===== src/rtl/ctrl_pkg.sv =====
// Shared types and encodings for the multicycle control unit: FSM states,
// instruction classes, opcode constants and datapath select encodings.
package ctrl_pkg;

  typedef enum logic [2:0] {
    ST_FETCH  = 3'd0,
    ST_DECODE = 3'd1,
    ST_EXEC   = 3'd2,
    ST_MEM    = 3'd3,
    ST_WB     = 3'd4,
    ST_TRAP   = 3'd5
  } state_e;

  // CLS_ILLEGAL is the zero encoding so a reset class register reads as "nothing decoded".
  typedef enum logic [3:0] {
    CLS_ILLEGAL = 4'd0,
    CLS_R       = 4'd1,
    CLS_LOAD    = 4'd2,
    CLS_IMM     = 4'd3,
    CLS_STORE   = 4'd4,
    CLS_BRANCH  = 4'd5,
    CLS_JAL     = 4'd6,
    CLS_LUI     = 4'd7,
    CLS_AUIPC   = 4'd8
  } class_e;

  localparam logic [6:0] OP_R      = 7'b0110011;
  localparam logic [6:0] OP_LOAD   = 7'b0000011;
  localparam logic [6:0] OP_IMM    = 7'b0010011;
  localparam logic [6:0] OP_STORE  = 7'b0100011;
  localparam logic [6:0] OP_BRANCH = 7'b1100011;
  localparam logic [6:0] OP_JAL    = 7'b1101111;
  localparam logic [6:0] OP_LUI    = 7'b0110111;
  localparam logic [6:0] OP_AUIPC  = 7'b0010111;

  localparam logic [1:0] ALU_ADD    = 2'b00;
  localparam logic [1:0] ALU_BRANCH = 2'b01;
  localparam logic [1:0] ALU_FUNCT  = 2'b10;

  localparam logic [1:0] WB_ALU = 2'b00;
  localparam logic [1:0] WB_MEM = 2'b01;
  localparam logic [1:0] WB_PC4 = 2'b10;

  localparam logic [1:0] SRC_A_PC   = 2'b00;
  localparam logic [1:0] SRC_A_RS1  = 2'b01;
  localparam logic [1:0] SRC_A_ZERO = 2'b10;

  localparam logic [1:0] SRC_B_RS2  = 2'b00;
  localparam logic [1:0] SRC_B_FOUR = 2'b01;
  localparam logic [1:0] SRC_B_IMM  = 2'b10;

  function automatic logic is_mem_class(input class_e c);
    return (c == CLS_LOAD) || (c == CLS_STORE);
  endfunction

endpackage


===== src/rtl/opcode_classifier.sv =====
// Pure combinational mapping from the 7-bit major opcode to an instruction class.
module opcode_classifier
  import ctrl_pkg::*;
(
  input  logic [6:0] opcode,
  output logic [3:0] op_class
);

  always_comb begin
    op_class = CLS_ILLEGAL;
    case (opcode)
      OP_R:      op_class = CLS_R;
      OP_LOAD:   op_class = CLS_LOAD;
      OP_IMM:    op_class = CLS_IMM;
      OP_STORE:  op_class = CLS_STORE;
      OP_BRANCH: op_class = CLS_BRANCH;
      OP_JAL:    op_class = CLS_JAL;
      OP_LUI:    op_class = CLS_LUI;
      OP_AUIPC:  op_class = CLS_AUIPC;
      default:   op_class = CLS_ILLEGAL;
    endcase
  end

endmodule


===== src/rtl/multicycle_controller.sv =====
// Multicycle RV-style control FSM: FETCH/DECODE/EXEC/MEM/WB with an absorbing
// TRAP state for illegal opcodes and memory timeouts, plus a retire counter.
module multicycle_controller
  import ctrl_pkg::*;
#(
  parameter int MEM_TIMEOUT = 15,
  parameter int RETIRE_W    = 32
) (
  input  logic                clk,
  input  logic                rst_n,
  input  logic [6:0]          opcode,
  input  logic                mem_ready,
  input  logic                branch_taken,
  output logic                mem_req,
  output logic                mem_we,
  output logic                ir_write,
  output logic                pc_write,
  output logic                reg_write,
  output logic [1:0]          alu_src_a,
  output logic [1:0]          alu_src_b,
  output logic [1:0]          wb_sel,
  output logic [1:0]          alu_op,
  output logic                illegal,
  output logic                timeout_err,
  output logic                retire,
  output logic [RETIRE_W-1:0] retire_count,
  output logic [2:0]          dbg_state
);

  localparam bit              TIMEOUT_EN = (MEM_TIMEOUT > 0);
  localparam int              WAIT_W     = (MEM_TIMEOUT > 0) ? $clog2(MEM_TIMEOUT + 1) : 1;
  localparam logic [WAIT_W-1:0] WAIT_LIMIT = WAIT_W'(MEM_TIMEOUT);

  state_e              state_q, state_d;
  class_e              cls_q, cls_d;
  logic [WAIT_W-1:0]   wait_q, wait_d;
  logic                illegal_q, illegal_d;
  logic                timeout_q, timeout_d;
  logic [RETIRE_W-1:0] count_q, count_d;

  logic [3:0] cls_raw;
  class_e     cls_dec;
  logic       wait_expired;
  logic       mem_state;

  opcode_classifier u_classifier (
    .opcode   (opcode),
    .op_class (cls_raw)
  );

  assign cls_dec = class_e'(cls_raw);

  // Handshake: mem_req stays high from the first FETCH/MEM cycle until a cycle
  // with mem_ready=1; that cycle completes the access and the FSM moves on.
  // mem_ready in the cycle the wait count hits the limit still completes it.
  assign mem_state    = (state_q == ST_FETCH) || (state_q == ST_MEM);
  assign wait_expired = TIMEOUT_EN && mem_state && !mem_ready && (wait_q == WAIT_LIMIT);

  always_comb begin
    state_d   = state_q;
    cls_d     = cls_q;
    illegal_d = illegal_q;
    timeout_d = timeout_q;
    case (state_q)
      ST_FETCH: begin
        if (mem_ready) begin
          state_d = ST_DECODE;
        end else if (wait_expired) begin
          state_d   = ST_TRAP;
          timeout_d = 1'b1;
        end
      end
      ST_DECODE: begin
        cls_d = cls_dec;
        if (cls_dec == CLS_ILLEGAL) begin
          state_d   = ST_TRAP;
          illegal_d = 1'b1;
        end else begin
          state_d = ST_EXEC;
        end
      end
      ST_EXEC: begin
        if (cls_q == CLS_BRANCH)      state_d = ST_FETCH;
        else if (is_mem_class(cls_q)) state_d = ST_MEM;
        else                          state_d = ST_WB;
      end
      ST_MEM: begin
        if (mem_ready) begin
          state_d = (cls_q == CLS_STORE) ? ST_FETCH : ST_WB;
        end else if (wait_expired) begin
          state_d   = ST_TRAP;
          timeout_d = 1'b1;
        end
      end
      ST_WB:   state_d = ST_FETCH;
      ST_TRAP: state_d = ST_TRAP;
      default: state_d = ST_TRAP;
    endcase
  end

  // The wait count restarts whenever the FSM enters a new state, so it only
  // accumulates across consecutive stalled FETCH or MEM cycles.
  always_comb begin
    wait_d = wait_q;
    if (state_d != state_q) begin
      wait_d = '0;
    end else if (mem_state && !mem_ready && (wait_q != '1)) begin
      wait_d = wait_q + 1'b1;
    end
  end

  always_comb begin
    count_d = count_q;
    if (retire) count_d = count_q + 1'b1;
  end

  always_comb begin
    mem_req   = 1'b0;
    mem_we    = 1'b0;
    ir_write  = 1'b0;
    pc_write  = 1'b0;
    reg_write = 1'b0;
    retire    = 1'b0;
    alu_src_a = SRC_A_PC;
    alu_src_b = SRC_B_RS2;
    alu_op    = ALU_ADD;
    wb_sel    = WB_ALU;
    case (state_q)
      ST_FETCH: begin
        mem_req   = 1'b1;
        ir_write  = mem_ready;
        pc_write  = mem_ready;
        alu_src_a = SRC_A_PC;
        alu_src_b = SRC_B_FOUR;
      end
      ST_EXEC: begin
        case (cls_q)
          CLS_R: begin
            alu_src_a = SRC_A_RS1;
            alu_src_b = SRC_B_RS2;
            alu_op    = ALU_FUNCT;
          end
          CLS_IMM: begin
            alu_src_a = SRC_A_RS1;
            alu_src_b = SRC_B_IMM;
            alu_op    = ALU_FUNCT;
          end
          CLS_LOAD, CLS_STORE: begin
            alu_src_a = SRC_A_RS1;
            alu_src_b = SRC_B_IMM;
          end
          CLS_BRANCH: begin
            alu_src_a = SRC_A_RS1;
            alu_src_b = SRC_B_RS2;
            alu_op    = ALU_BRANCH;
            pc_write  = branch_taken;
            retire    = 1'b1;
          end
          CLS_JAL: begin
            alu_src_a = SRC_A_PC;
            alu_src_b = SRC_B_IMM;
            pc_write  = 1'b1;
          end
          CLS_LUI: begin
            alu_src_a = SRC_A_ZERO;
            alu_src_b = SRC_B_IMM;
          end
          CLS_AUIPC: begin
            alu_src_a = SRC_A_PC;
            alu_src_b = SRC_B_IMM;
          end
          default: ;
        endcase
      end
      ST_MEM: begin
        mem_req = 1'b1;
        mem_we  = (cls_q == CLS_STORE);
        retire  = (cls_q == CLS_STORE) && mem_ready;
      end
      ST_WB: begin
        reg_write = 1'b1;
        retire    = 1'b1;
        if (cls_q == CLS_LOAD)     wb_sel = WB_MEM;
        else if (cls_q == CLS_JAL) wb_sel = WB_PC4;
      end
      default: ;
    endcase
    // Reset has already forced FETCH; gating here drops the request at once.
    if (!rst_n) begin
      mem_req  = 1'b0;
      ir_write = 1'b0;
      pc_write = 1'b0;
      retire   = 1'b0;
    end
  end

  always_ff @(posedge clk or negedge rst_n) begin
    if (!rst_n) begin
      state_q   <= ST_FETCH;
      cls_q     <= CLS_ILLEGAL;
      wait_q    <= '0;
      illegal_q <= 1'b0;
      timeout_q <= 1'b0;
      count_q   <= '0;
    end else begin
      state_q   <= state_d;
      cls_q     <= cls_d;
      wait_q    <= wait_d;
      illegal_q <= illegal_d;
      timeout_q <= timeout_d;
      count_q   <= count_d;
    end
  end

  assign illegal      = illegal_q;
  assign timeout_err  = timeout_q;
  assign retire_count = count_q;
  assign dbg_state    = state_q;

endmodule

===== config.mk =====
export PLATFORM = asap7
export DESIGN_NAME = multicycle_controller
export DESIGN_NICKNAME = d
export VERILOG_FILES = /design/src/rtl/ctrl_pkg.sv /design/src/rtl/opcode_classifier.sv /design/src/rtl/multicycle_controller.sv
export SDC_FILE = /design/constraint.sdc
export NUM_CORES = 1
export LEC_CHECK = 0
export BUFFER_PORTS_ARGS = -buffer_cell BUFx2_ASAP7_75t_R
export CELL_PAD_IN_SITES_DETAIL_PLACEMENT = 0
export CELL_PAD_IN_SITES_GLOBAL_PLACEMENT = 1
export CORE_UTILIZATION = 49
export CORNER = BC
export CTS_BUF_LIST = BUFx2_ASAP7_75t_R
export DETAILED_ROUTE_END_ITERATION = 6
export PLACE_DENSITY = 0.94
export REMOVE_ABC_BUFFERS = 1
export SLEW_MARGIN = 20
export SYNTH_ARGS = -nofsm -noshare
export SYNTH_HDL_FRONTEND = slang
export SYNTH_HIERARCHICAL = 1
export SYNTH_MINIMUM_KEEP_SIZE = 0
export SYNTH_SLANG_ARGS = --single-unit

===== constraint.sdc =====
# times in ps, capacitances in fF
create_clock -name clk -period 440 [get_ports clk]
set_input_delay 66 -clock clk [delete_from_list [all_inputs] [get_ports clk]]
set_output_delay 66 -clock clk [all_outputs]
set_load 2 [all_outputs]

# Word level (Yosys, flattened, before mapping)
# Index checks and enable logic that the tools add are counted.
op_classes:
  n_addsub: 2
  n_eq_ne: 23
  n_mux: 32
  n_bitwise: 1
  reduce_logical: 16
ops:
  columns: ["op", "count"]
  rows:
  - ["$add 32x1->32 const B", 1]
  - ["$pmux 4 s8", 1]
  - ["$eq 7x6->1 const B", 3]
  - ["$mux 3", 7]
  - ["$eq 4x3->1 const B", 4]
  - ["$pmux 3 s5", 1]
  - ["$eq 7x5->1 const B", 2]
  - ["$eq 7x7->1 const B", 2]
  - ["$mux 2", 6]
  - ["$pmux 2 s2", 3]
  - ["$mux 1", 9]
  - ["$eq 4x2->1 const B", 2]
  - ["$eq 4x4->1 const B", 2]
  - ["$mux 4", 2]
  - ["$eq 7x2->1 const B", 1]
  - ["$eq 3x2->1 const B", 2]
  - ["$reduce_or 6->1", 1]
  - ["$reduce_or 5->1", 1]
  - ["$add 4x1->4 const B", 1]
  - ["$eq 4x1->1 const B", 1]
  - ["$logic_and 1x1->1", 4]
  - ["$logic_not 4->1", 1]
  - ["$ne 4x4->1 const B", 1]
  - ["$pmux 1 s2", 2]
  - ["other kinds (12)", 14]
totals:
  reg_bits: 45
  in_bits: 11
  output_inout_bits: 51

# Longest topological paths before layout
# Gate-level depths: netlist of run 1.
depth:
  word_depth: 9
  ltp_mapped: 9

# Hierarchy
# Netlist of run 1, hierarchy kept.
modules_own_cells:
  columns: ["mod", "n_inst", "cells_each", "area_per_inst_um2", "seq_area_each_um2"]
  rows:
  - ["multicycle_controller", 1, 255, 37.281, 17.059]
  - ["opcode_classifier", 1, 20, 1.720, 0.000]

# Least setup slack after synthesis of run 1
# No wires, ideal clock.
synth_timing:
  path_type: "flip-flop to flip-flop"
  start: "reg count_q[14] (netlist: retire_count[14])"
  end: "reg count_q[31] (netlist: retire_count[31])"
  setup_ps: 15.3
  arrival_time_ps: 244.7
  setup_slack_ps: 180.0
  stages_incl_launch_ff: 8
  path_buffers: 1
  path_cell_list: "DFFASRHQNx1 > OR4x1 > OR3x1 > OR4x1 > OR5x1 > BUFx3 > OR5x1 > XNOR2x1"
synth_between:
  elab_chain_len: 1
synth_rtl:
  columns: ["item", "line", "source"]
  rows:
  - ["start, declared", "multicycle_controller.sv:39", "logic [RETIRE_W-1:0] count_q, count_d;"]
  - ["start signal, assigned", "multicycle_controller.sv:211", "count_q <= count_d;"]
  - ["$add 32x1->32", "multicycle_controller.sv:114", "if (retire) count_d = count_q + 1'b1;"]
# No other way between the ends.
# A chain may end at the register's enable or synchronous reset.

# Worst setup path after layout of run 1
layout_timing:
  start: "reg state_q[1] (netlist: dbg_state[1])"
  end: "out retire"
layout_between:
  elab_chain_len: 3
  elab_cells_between_ends: 5
  classes_between: "eq/ne: 3; mux: 2"
layout_rtl:
  columns: ["item", "line", "source"]
  rows:
  - ["start, declared", "multicycle_controller.sv:34", "state_e state_q, state_d;"]
  - ["start signal, assigned", "multicycle_controller.sv:206", "state_q <= state_d;"]
  - ["$eq 3x3->1 or $eq 3x2->1 (tied branches)", "multicycle_controller.sv:128", "case (state_q)"]
  - ["$pmux 1 s3 *", "multicycle_controller.sv:128", null]
  - ["$mux 1 *", "multicycle_controller.sv:189", "if (!rst_n) begin"]
  - ["end, declared", "multicycle_controller.sv:25", "output logic retire,"]
# Mark *: on every way between the ends. The rest lies on a longest branch, timed or not.

==> flow_summary.ini, run 1 <==
[min_path]
worstHoldPathCells = 1
timing.hold.worst.start = timeout_err
timing.hold.worst.class = register to register

[worst_setup_path]
max_stage_delay_ps = 75
ff2ff_path_depth = 6
worstSetupPathDepth = 5
cp_cell_sequence = INVx5 > AND5x2 > AOI221x1 > NOR2x1 > BUFx2
setup.worst_path.start = dbg_state[1]
critical_path.endpoint_type = primary output
required_time_at_the_worst_slack_endpoint_ps = 374
critPathTopFamily = flip-flops
worstReg2RegStart = dbg_state[1]
crit_slowest_cell = DFFASRHQNx1_ASAP7_75t_R
worst-path-buf-inv = 2
type_of_the_worst_setup_path = register to primary output
critPathLaunchType = register
crit_path_max_fanout = 9
cp.arrival_ps = 245

[synth]
post_synth_top_flop = DFFASRHQNx1_ASAP7_75t_R
synthMostInstantiatedCell = INVx1_ASAP7_75t_R
async_set_or_reset_register_ratio_after_synthesis = 1.000
post_synth_most_frequent_cells = INVx1_ASAP7_75t_R, DFFASRHQNx1_ASAP7_75t_R, AND2x2_ASAP7_75t_R, XNOR2x2_ASAP7_75t_R, OR3x1_ASAP7_75t_R
syn_avg_cell_area_um2 = 0.1418
netlist.top_cell.by_area = DFFASRHQNx1_ASAP7_75t_R
synth-seq-cells = 45
synthesis.yosys.warnings = 33
synth_area_leaders = DFFASRHQNx1_ASAP7_75t_R, XNOR2x2_ASAP7_75t_R, AND2x2_ASAP7_75t_R, INVx1_ASAP7_75t_R, OR3x1_ASAP7_75t_R
post_synth_instance_area_um2 = 39.00
yosysSeqAreaShare = 0.4374
synthDominantCellAreaShare = 0.4374
synth_cell_types = 33
syn_inst = 275

[timing]
rsz0062_at_grt = no
slew_viol_final = 0
timing.final.hold_violations = 0
timing.final.setup_violations = 0
timing.final.ws_setup_ps = 129.3
max_clock_freq_mhz = 3218
final.period_utilization = 0.7062
slew_headroom = 0.6608
skew_ps = 4.078
final_period_minus_worst_setup_slack_ps = 310.7
max_slew.worst_pin.slew_ps = 108.5
sum_of_negative_setup_slack_ps = 0

[finish]
num_antenna_cells = 0
area_delta_synth_final_pct = 21.05
num-nets-final = 392
multi_input_comb_area_um2 = 18.84
layout-drive-gt1-share = 0.3665
fin_area_um2 = 47.21
area_used_by_sequential_logic_in_the_layout_um2 = 17.06
final-instance-count-excl-fill = 446
fillers = 446

[clock_tree]
number_of_clock_sinks = 45
cts.htree.levels = 2
post-cts-setup-buffers = 0
tritoncts.num_buffers = 5
post_cts_hold_buffer_count = 0
clock_tree.buffer_depth = 2
clk_latency_ps = 41
root_buffer_cell = BUFx2_ASAP7_75t_R
post_cts_sizing_count = 0
cts.clk_slew.worst_paths_ps = 31
cts_tree = done

[placed_design]
post-place-cells = 438
place.detailed.hpwl_um = 570.8
placed_instance_area_um2 = 46.64
placement.io_buffers = 61
gp_routability_congestion = 0.5347
dp_worst_setup_slack_ps = 154.3

[power]
seq_power_share = 0.518
vdd_drop_max_v = 0.001648
pwr_density_cell_nw_per_um2 = 4710
switching_share = 0.3438
cellLeakagePower_nw = 26.56
power_frac_clock = 0.318
internal_power_mw = 0.1459
pwr-share-comb = 0.164
power.switching_mw = 0.07644

[grt]
grt_pass1_vias = 2611
grt_overall_usage = 0.07599
grt-ovfl-total = 0
groute.layer.m4.usage = 0.02825
m2_usage_in_global_routing = 0.1640
m3_usage = 0.1575
grt_max_degree = 49
grt_pass1_wl_um = 1205
globalRoute.busiestLayer = M2

[detailed_routing]
via_density = 6.211
drt_pre_antenna_iters = 2
wire_per_inst_um = 1.614
remaining_routing_drc_violations = 0
vias = 2770
routedLengthm2_um = 254
overall_routed_net_length_um = 720
drtIter0Drc = 105
m4_wirelength_um = 77
m3_length_um = 367
drt.antenna.violating_nets = 0

[run]
drv_cap = 0

[die]
ioPinCount = 62
row_count = 32
start_util = 0.5097
dieHeight_um = 10.92
core_area_um2 = 76.52
design.die.area_um2 = 119.3
die-width_um = 10.92

[status]
status = finished clean
path summary, 6_finish.rpt:
| path | end | slack [ps] |
|---|---|---|
| min in group asynchronous | retire_count[27] | 48 |
| max in group asynchronous | retire_count[18] | 361 |
| worst max-delay path | retire | 129 |
| worst min register to register | timeout_err | 38 |
| worst max register to register | retire_count[28] | 146 |
| worst min-delay path | timeout_err | 38 |
sequential cells by signal (all words and copies together) (netlist names):
signal / cells
timeout_err: 1
wait_q: 4
cls_q: 4
illegal: 1
retire_count: 32
dbg_state: 3
cell families (layout without fill, tap and decap cells):
| logic type | count (synthesis) | after routing | share of synthesized area |
|---|---|---|---|
| xor gates and xnor gates | 30 | 30 | 0.1245 |
| AOI/OAI and AO/OA | 37 | 37 | 0.1069 |
| DFF | 45 | 45 | 0.4374 |
| and+or+nand+nor | 103 | 103 | 0.2516 |
| other | 1 | 45 | 0.001121 |
| buffers and inverters | 59 | 122 | 0.07850 |
placed cells by master, fill, tap and decap left out, drive strengths merged, types with 6 or more instances in the layout:
master,synthesis,routed
BUF,7,68
INV,52,54
OAI21,8,8
NOR2,6,6
OR4,16,16
OR3,20,20
DFFASRHQN,45,45
AND3,13,13
AND4,9,9
AND2,25,25
TIEHI,1,45
XNOR2,28,28
OA211,6,6
AO21,11,11
power by group through the flow:
stage	logic [mW]	clock network (mW)	registers, mW
2_1_floorplan	0.0238	0	0.118
4_1_cts	0.0365	0.0712	0.115
5_1_grt	0.0384	0.0756	0.116
3_5_place_dp	0.0364	0	0.119
3_3_place_gp	0.0361	0	0.118
6_report	0.0365	0.0708	0.115
metal layers:
layer / vias to the layer above / share of wire
M6: 0 / 0
M1: 1080 / -
M7: - / 0
M3: 162 / 0.51
M5: 0 / 0.029
M4: 35 / 0.11
M2: 1493 / 0.35
through the flow:
stage,utilization,hold WS (ps),total power [mW]
5_1_grt,0.6170,39.40,0.2296
6_report,0.6170,37.67,0.2224
3_3_place_gp,0.6096,37.25,0.1546
3_5_place_dp,0.6096,37.48,0.1550
2_1_floorplan,-,35.93,0.1415
4_1_cts,0.6170,37.59,0.2228
final cells by class:
type                       count  share of cell area
clock buffer                   6            0.009265
clock inverter                 2            0.002779
inverter                      52             0.05034
multi-input combinational    170              0.3990
sequential                    45              0.3613
tap                           64             0.03953
tie                           45             0.04169
timing repair buffer          62             0.09605
Power figures use the tool's default switching activity.
==> inputs of run 2 (changes only) <==
--- a/config.mk
+++ b/config.mk
@@ -5,14 +5,15 @@
 export SDC_FILE = /design/constraint.sdc
 export NUM_CORES = 1
 export LEC_CHECK = 0
+export ABC_AREA = 1
 export BUFFER_PORTS_ARGS = -buffer_cell BUFx2_ASAP7_75t_R
 export CELL_PAD_IN_SITES_DETAIL_PLACEMENT = 0
 export CELL_PAD_IN_SITES_GLOBAL_PLACEMENT = 1
-export CORE_UTILIZATION = 49
+export CORE_UTILIZATION = 46
 export CORNER = BC
 export CTS_BUF_LIST = BUFx2_ASAP7_75t_R
 export DETAILED_ROUTE_END_ITERATION = 6
-export PLACE_DENSITY = 0.94
+export PLACE_DENSITY = 0.88
 export REMOVE_ABC_BUFFERS = 1
 export SLEW_MARGIN = 20
 export SYNTH_ARGS = -nofsm -noshare
==> constraint.sdc (replaced) <==
# times in ps, capacitances in fF
create_clock -name clk -period 320 [get_ports clk]
set_input_delay 48 -clock clk [delete_from_list [all_inputs] [get_ports clk]]
set_output_delay 48 -clock clk [all_outputs]
set_load 2 [all_outputs]
==> run 2 against run 1 <==
Critical path type unchanged. Global-route usage decreased by 0.62 points. Via count increased by 10%. Total power grew to 3.3 times the previous value. Critical path depth is 1 higher. First-iteration DRC count fell by 50%. Clock power is 41% higher. Final cell count rose by 17%.
==> flow_summary.ini, run 2 <==
[finish]
area_used_by_sequential_logic_in_the_layout_um2 = 17.06
multi_input_comb_area_um2 = 25.38
area_delta_synth_final_pct = 18.46
final_util = 0.5646
layout-drive-gt1-share = 0.3229
num-nets-final = 459
fillers = 557
largest_reg_flops = 32
num_antenna_cells = 0
layout_commonest_cell = BUFx2_ASAP7_75t_R
most-common-layout-cells = BUFx2_ASAP7_75t_R, INVx1_ASAP7_75t_R, NOR2x1_ASAP7_75t_R
final-instance-count-excl-fill = 521

[die]
ioPinCount = 62
die-width_um = 12.03
start_util = 0.4766
core_area_um2 = 97.10
row_count = 36
design.die.area_um2 = 144.7
dieHeight_um = 12.03

[grt]
grt_max_degree = 49
grt-ovfl-total = 0
grt_overall_usage = 0.06975
grt_pass1_wl_um = 1365
grt_pass1_vias = 2980

[timing]
final_period_minus_worst_setup_slack_ps = 295.1
sum_of_negative_setup_slack_ps = 0
timing.final.setup_violations = 0
max_slew.worst_pin.slew_ps = 77.04
timing.final.hold_violations = 0
skew_ps = 5.105
rsz0062_at_grt = no
slew_viol_final = 0
slew_headroom = 0.7593
timing.final.ws_setup_ps = 24.92
final.period_utilization = 0.9221
max_clock_freq_mhz = 3389

[clock_tree]
post_cts_hold_buffer_count = 0
root_buffer_cell = BUFx2_ASAP7_75t_R
cts.htree.levels = 2
post_cts_sizing_count = 0
number_of_clock_sinks = 45
cts.clk_slew.worst_paths_ps = 33
cts_tree = done
post-cts-setup-buffers = 0
clk_latency_ps = 42
clock_tree.buffer_depth = 2
tritoncts.num_buffers = 5

[synth]
syn_avg_cell_area_um2 = 0.1361
synth_cell_types = 33
synthDominantCellAreaShare = 0.3686
synth-seq-cells = 45
synth_area_leaders = DFFASRHQNx1_ASAP7_75t_R, XOR2x2_ASAP7_75t_R, NOR2x1_ASAP7_75t_R, NAND2x1_ASAP7_75t_R, INVx1_ASAP7_75t_R
syn_inst = 340
yosysSeqAreaShare = 0.3686
synthesis.yosys.warnings = 33
netlist.top_cell.by_area = DFFASRHQNx1_ASAP7_75t_R
async_set_or_reset_register_ratio_after_synthesis = 1.000
post_synth_top_flop = DFFASRHQNx1_ASAP7_75t_R
synthMostInstantiatedCell = INVx1_ASAP7_75t_R
post_synth_most_frequent_cells = INVx1_ASAP7_75t_R, NOR2x1_ASAP7_75t_R, DFFASRHQNx1_ASAP7_75t_R, NAND2x1_ASAP7_75t_R, XOR2x2_ASAP7_75t_R
post_synth_instance_area_um2 = 46.28

[worst_setup_path]
required_time_at_the_worst_slack_endpoint_ps = 272
worstSetupPathDepth = 6
critPathTopFamily = buffers and inverters
max_stage_delay_ps = 76
setup.worst_path.start = dbg_state[2]
worst-path-buf-inv = 3
worstReg2RegStart = dbg_state[2]
timing.reg2reg.setup_slack_ps = 50
ff2ff_path_depth = 9
cp_cell_sequence = INVx5 > NOR3x2 > NAND3x1 > AOI21x1 > BUFx3 > BUFx2
worst_r2r_endpoint = retire_count[14]
crit_slowest_cell = DFFASRHQNx1_ASAP7_75t_R
crit_path_max_fanout = 25
critPathLaunchType = register
crit_path_end = retire
cp.arrival_ps = 247
critical_path.endpoint_type = primary output
type_of_the_worst_setup_path = register to primary output

[power]
pwr_density_cell_nw_per_um2 = 13560
cellLeakagePower_nw = 29.72
vdd_drop_max_v = 0.003872
power.total_mw = 0.7434

[detailed_routing]
routedLengthm2_um = 309
remaining_routing_drc_violations = 0
drt_pre_antenna_iters = 3
via_density = 5.869
drtIter0Drc = 52
vias = 3058
m4_wirelength_um = 80
m3_length_um = 408
drt.antenna.violating_nets = 0
wire_per_inst_um = 1.560
overall_routed_net_length_um = 813

[run]
drv_cap = 0

[status]
status = finished clean

[placed_design]
post-place-cells = 513
placement.io_buffers = 61
gp_routability_congestion = 0.5263
place.detailed.hpwl_um = 654.7
dp_worst_setup_slack_ps = 58.79

[min_path]
timing.hold.worst.class = input port to async pin
run 2: changes by cell type after synthesis, sizes merged, moves of 13 or more:
cell and change:
XNOR2 -26, AND2 -13, OR3 -18, NOR2 +44
NAND2 +41, XOR2 +29
run 2: metal layers:
layer  share of wire  track usage  vias to the layer above
M1                 -            -                     1215
M2              0.38       0.1549                     1670
M3              0.50       0.1463                      149
M4             0.098      0.02579                       24
M5             0.018      0.01178                        0
M6                 0            0                        0
M7                 0            0                        -
run 2: cells by family (layout without fill, tap and decap cells):
kind of cell | count (synthesis) | count (layout) | share of synthesized area
AO/OA/AOI/OAI | 35 | 35 | 0.07656
XOR/XNOR | 33 | 33 | 0.1147
buffers and inverters | 68 | 133 | 0.08192
flip-flops | 45 | 45 | 0.3686
other | 1 | 45 | 0.0009452
AND/OR/NAND/NOR | 158 | 158 | 0.3573
run 2: metrics by stage:
step / cell area [µm²] / hold WS (ps)
floorplan: 47.46 / 31.10
global placement: 54.24 / 37.57
detailed placement: 54.24 / 37.28
CTS: 54.82 / 21.63
global route: 54.82 / 19.62
finish: 54.82 / 19.49
run 2: how the worst min path moves through the flow:
| stage | slack [ps] | endpoint | cells after the start | from |
|---|---|---|---|---|
| 2_1_floorplan | 31 | cls_q[0] | 0 | rst_n |
| 6_report | 19 | retire_count[31] | 2 | rst_n |
| 3_5_place_dp | 37 | timeout_err | 1 | timeout_err |
| 4_1_cts | 22 | retire_count[31] | 2 | rst_n |
| 5_1_grt | 20 | retire_count[23] | 2 | rst_n |
| 3_3_place_gp | 38 | timeout_err | 1 | timeout_err |
run 2: cell type report:
cell class	count	share of cell area
repair buffers	63	0.08537
tie cells	45	0.03590
inverters	62	0.05559
well taps	72	0.03830
clock buffers	5	0.006649
multi-input cells	226	0.4630
clock inverters	3	0.003989
flip-flops and latches	45	0.3112
run 2: report_power, final:
part,internal (mW),switching (mW)
registers,0.215,0.0544
logic,0.156,0.219
clock network,0.0265,0.0736
total,0.397,0.347
==> inputs of run 3 (changes only) <==
==> constraint.sdc (replaced) <==
# times in ps, capacitances in fF
create_clock -name clk -period 295 [get_ports clk]
set_input_delay 44.25 -clock clk [delete_from_list [all_inputs] [get_ports clk]]
set_output_delay 44.25 -clock clk [all_outputs]
set_load 2 [all_outputs]
==> run 3 against run 2 <==
Clock power is 14% higher. Largest cell class unchanged. Critical endpoint is now alu_src_a[0]. Sequential share of layout area decreased by 0.15 points. Total power grew 11%.
==> flow_summary.ini, run 3 (synthesized netlist as in run 2, its figures left out) <==
[placed_design]
placement.io_buffers = 61
gp_routability_congestion = 0.5264
place.detailed.hpwl_um = 647.8

[grt]
grt-ovfl-total = 0
grt_pass1_vias = 2938
grt_pass1_wl_um = 1354
grt_overall_usage = 0.06904
grt_max_degree = 49

[detailed_routing]
remaining_routing_drc_violations = 0
overall_routed_net_length_um = 813
vias = 3078
wire_per_inst_um = 1.554
drtIter0Drc = 39
drt_pre_antenna_iters = 2
via_density = 5.885
drt.antenna.violating_nets = 0

[timing]
slew_viol_final = 0
final.period_utilization = 0.9566
timing.final.hold_violations = 0
rsz0062_at_grt = no
slew_headroom = 0.7242
max_slew.worst_pin.slew_ps = 88.26
final_period_minus_worst_setup_slack_ps = 282.2
skew_ps = 6.515
max_clock_freq_mhz = 3544
finalHoldWorstSlack_ps = 6.323
timing.final.setup_violations = 0
sum_of_negative_setup_slack_ps = 0

[clock_tree]
post_cts_sizing_count = 0
clock_tree.buffer_depth = 2
root_buffer_cell = BUFx2_ASAP7_75t_R
cts.htree.levels = 2
clk_latency_ps = 44
number_of_clock_sinks = 45
cts.clk_slew.worst_paths_ps = 35
cts_tree = done
tritoncts.num_buffers = 5

[finish]
most-common-layout-cells = BUFx2_ASAP7_75t_R, INVx1_ASAP7_75t_R, NOR2x1_ASAP7_75t_R
layout_commonest_cell = BUFx2_ASAP7_75t_R
num_antenna_cells = 0
area_delta_synth_final_pct = 19.03
num-nets-final = 461
largest_reg_flops = 32
layout-drive-gt1-share = 0.3259
fillers = 538

[worst_setup_path]
crit_path_max_fanout = 6
critPathLaunchType = register
max_stage_delay_ps = 78
required_time_at_the_worst_slack_endpoint_ps = 251
ff2ff_path_depth = 8
critical_path.endpoint_type = primary output
cp.arrival_ps = 238
cp_cell_sequence = NOR3x2 > INVx1 > NOR2x1 > OR3x1 > BUFx2
crit_slowest_cell = DFFASRHQNx1_ASAP7_75t_R
type_of_the_worst_setup_path = register to primary output

[die]
die-width_um = 12.03
start_util = 0.4766
design.die.area_um2 = 144.7
dieHeight_um = 12.03
ioPinCount = 62
core_area_um2 = 97.10
row_count = 36

[power]
cellLeakagePower_nw = 29.97
pwr_density_cell_nw_per_um2 = 14910
vdd_drop_max_v = 0.004408

[min_path]
timing.hold.worst.class = input port to async pin

[run]
drv_cap = 0

[status]
status = finished clean
==> run 3: changes by cell type in the layout (fill, tap and decap cells not counted) <==
cell	delta
INVx2_ASAP7_75t_R	-2
INVx3_ASAP7_75t_R	+2
BUFx3_ASAP7_75t_R	+1
BUFx6f_ASAP7_75t_R	+1
==> run 3: routing by layer <==
| metal | GRT usage | routed length [µm] | up-vias |
|---|---|---|---|
| M1 | - | - | 1218 |
| M2 | 0.1590 | 315 | 1670 |
| M7 | 0 | 0 | - |
| M4 | 0.02769 | 85 | 27 |
| M3 | 0.1366 | 395 | 163 |
| M6 | 0 | 0 | 0 |
| M5 | 0.01431 | 16 | 0 |
==> run 3: final timing paths <==
| kind | startpoint | to | slack (ps) |
|---|---|---|---|
| setup / recovery | dbg_state[1] | alu_src_a[0] | 13 |
| hold / removal | rst_n | retire_count[27] | 6 |
| setup reg to reg | dbg_state[1] | retire_count[18] | 45 |
| hold reg to reg | timeout_err | timeout_err | 38 |
| max in group asynchronous | rst_n | dbg_state[1] | 253 |
| min in group clk | opcode[5] | cls_q[3] | 36 |
==> run 3: report_power, final <==
part | internal, mW | switching, mW
registers | 0.233 | 0.0561
clock network | 0.0304 | 0.0839
logic | 0.176 | 0.242
==> run 3: metrics by stage <==
step | setup WS, ps | utilization | std cells | area [µm²] | total power [mW]
floorplan | 13.44 | - | 378 | 47.46 | 0.6166
global placement | 52.01 | 0.5592 | 513 | 54.30 | 0.7025
finish | 12.82 | 0.5673 | 523 | 55.08 | 0.8215
global route | 5.146 | 0.5673 | 523 | 55.08 | 0.8544
CTS | 8.641 | 0.5655 | 521 | 54.91 | 0.8182
detailed placement | 48.78 | 0.5592 | 513 | 54.30 | 0.7067
==> run 3: critical path: cells and delay by family (launching register included) <==
family / cells / cell delay, ps
buffers and inverters: 2 / 38
flip-flops: 1 / 78
AND/OR/NAND/NOR: 3 / 78
==> run 3: final cells by class <==
type / count / area (µm²) / area share
clock buffer: 5 / 0.3645 / 0.006617
clock inverter: 3 / 0.2479 / 0.004500
inverter: 62 / 3.047 / 0.05532
multi-input combinational: 226 / 25.38 / 0.4608
sequential: 45 / 17.06 / 0.3097
tap: 72 / 2.100 / 0.03812
tie: 45 / 1.968 / 0.03573
timing repair buffer: 65 / 4.913 / 0.08920
==> run 3: what timing repair did <==
action,in CTS,in global routing
hold buffers,0,0
setup buffers,0,2
setup endpoints to repair,0,1
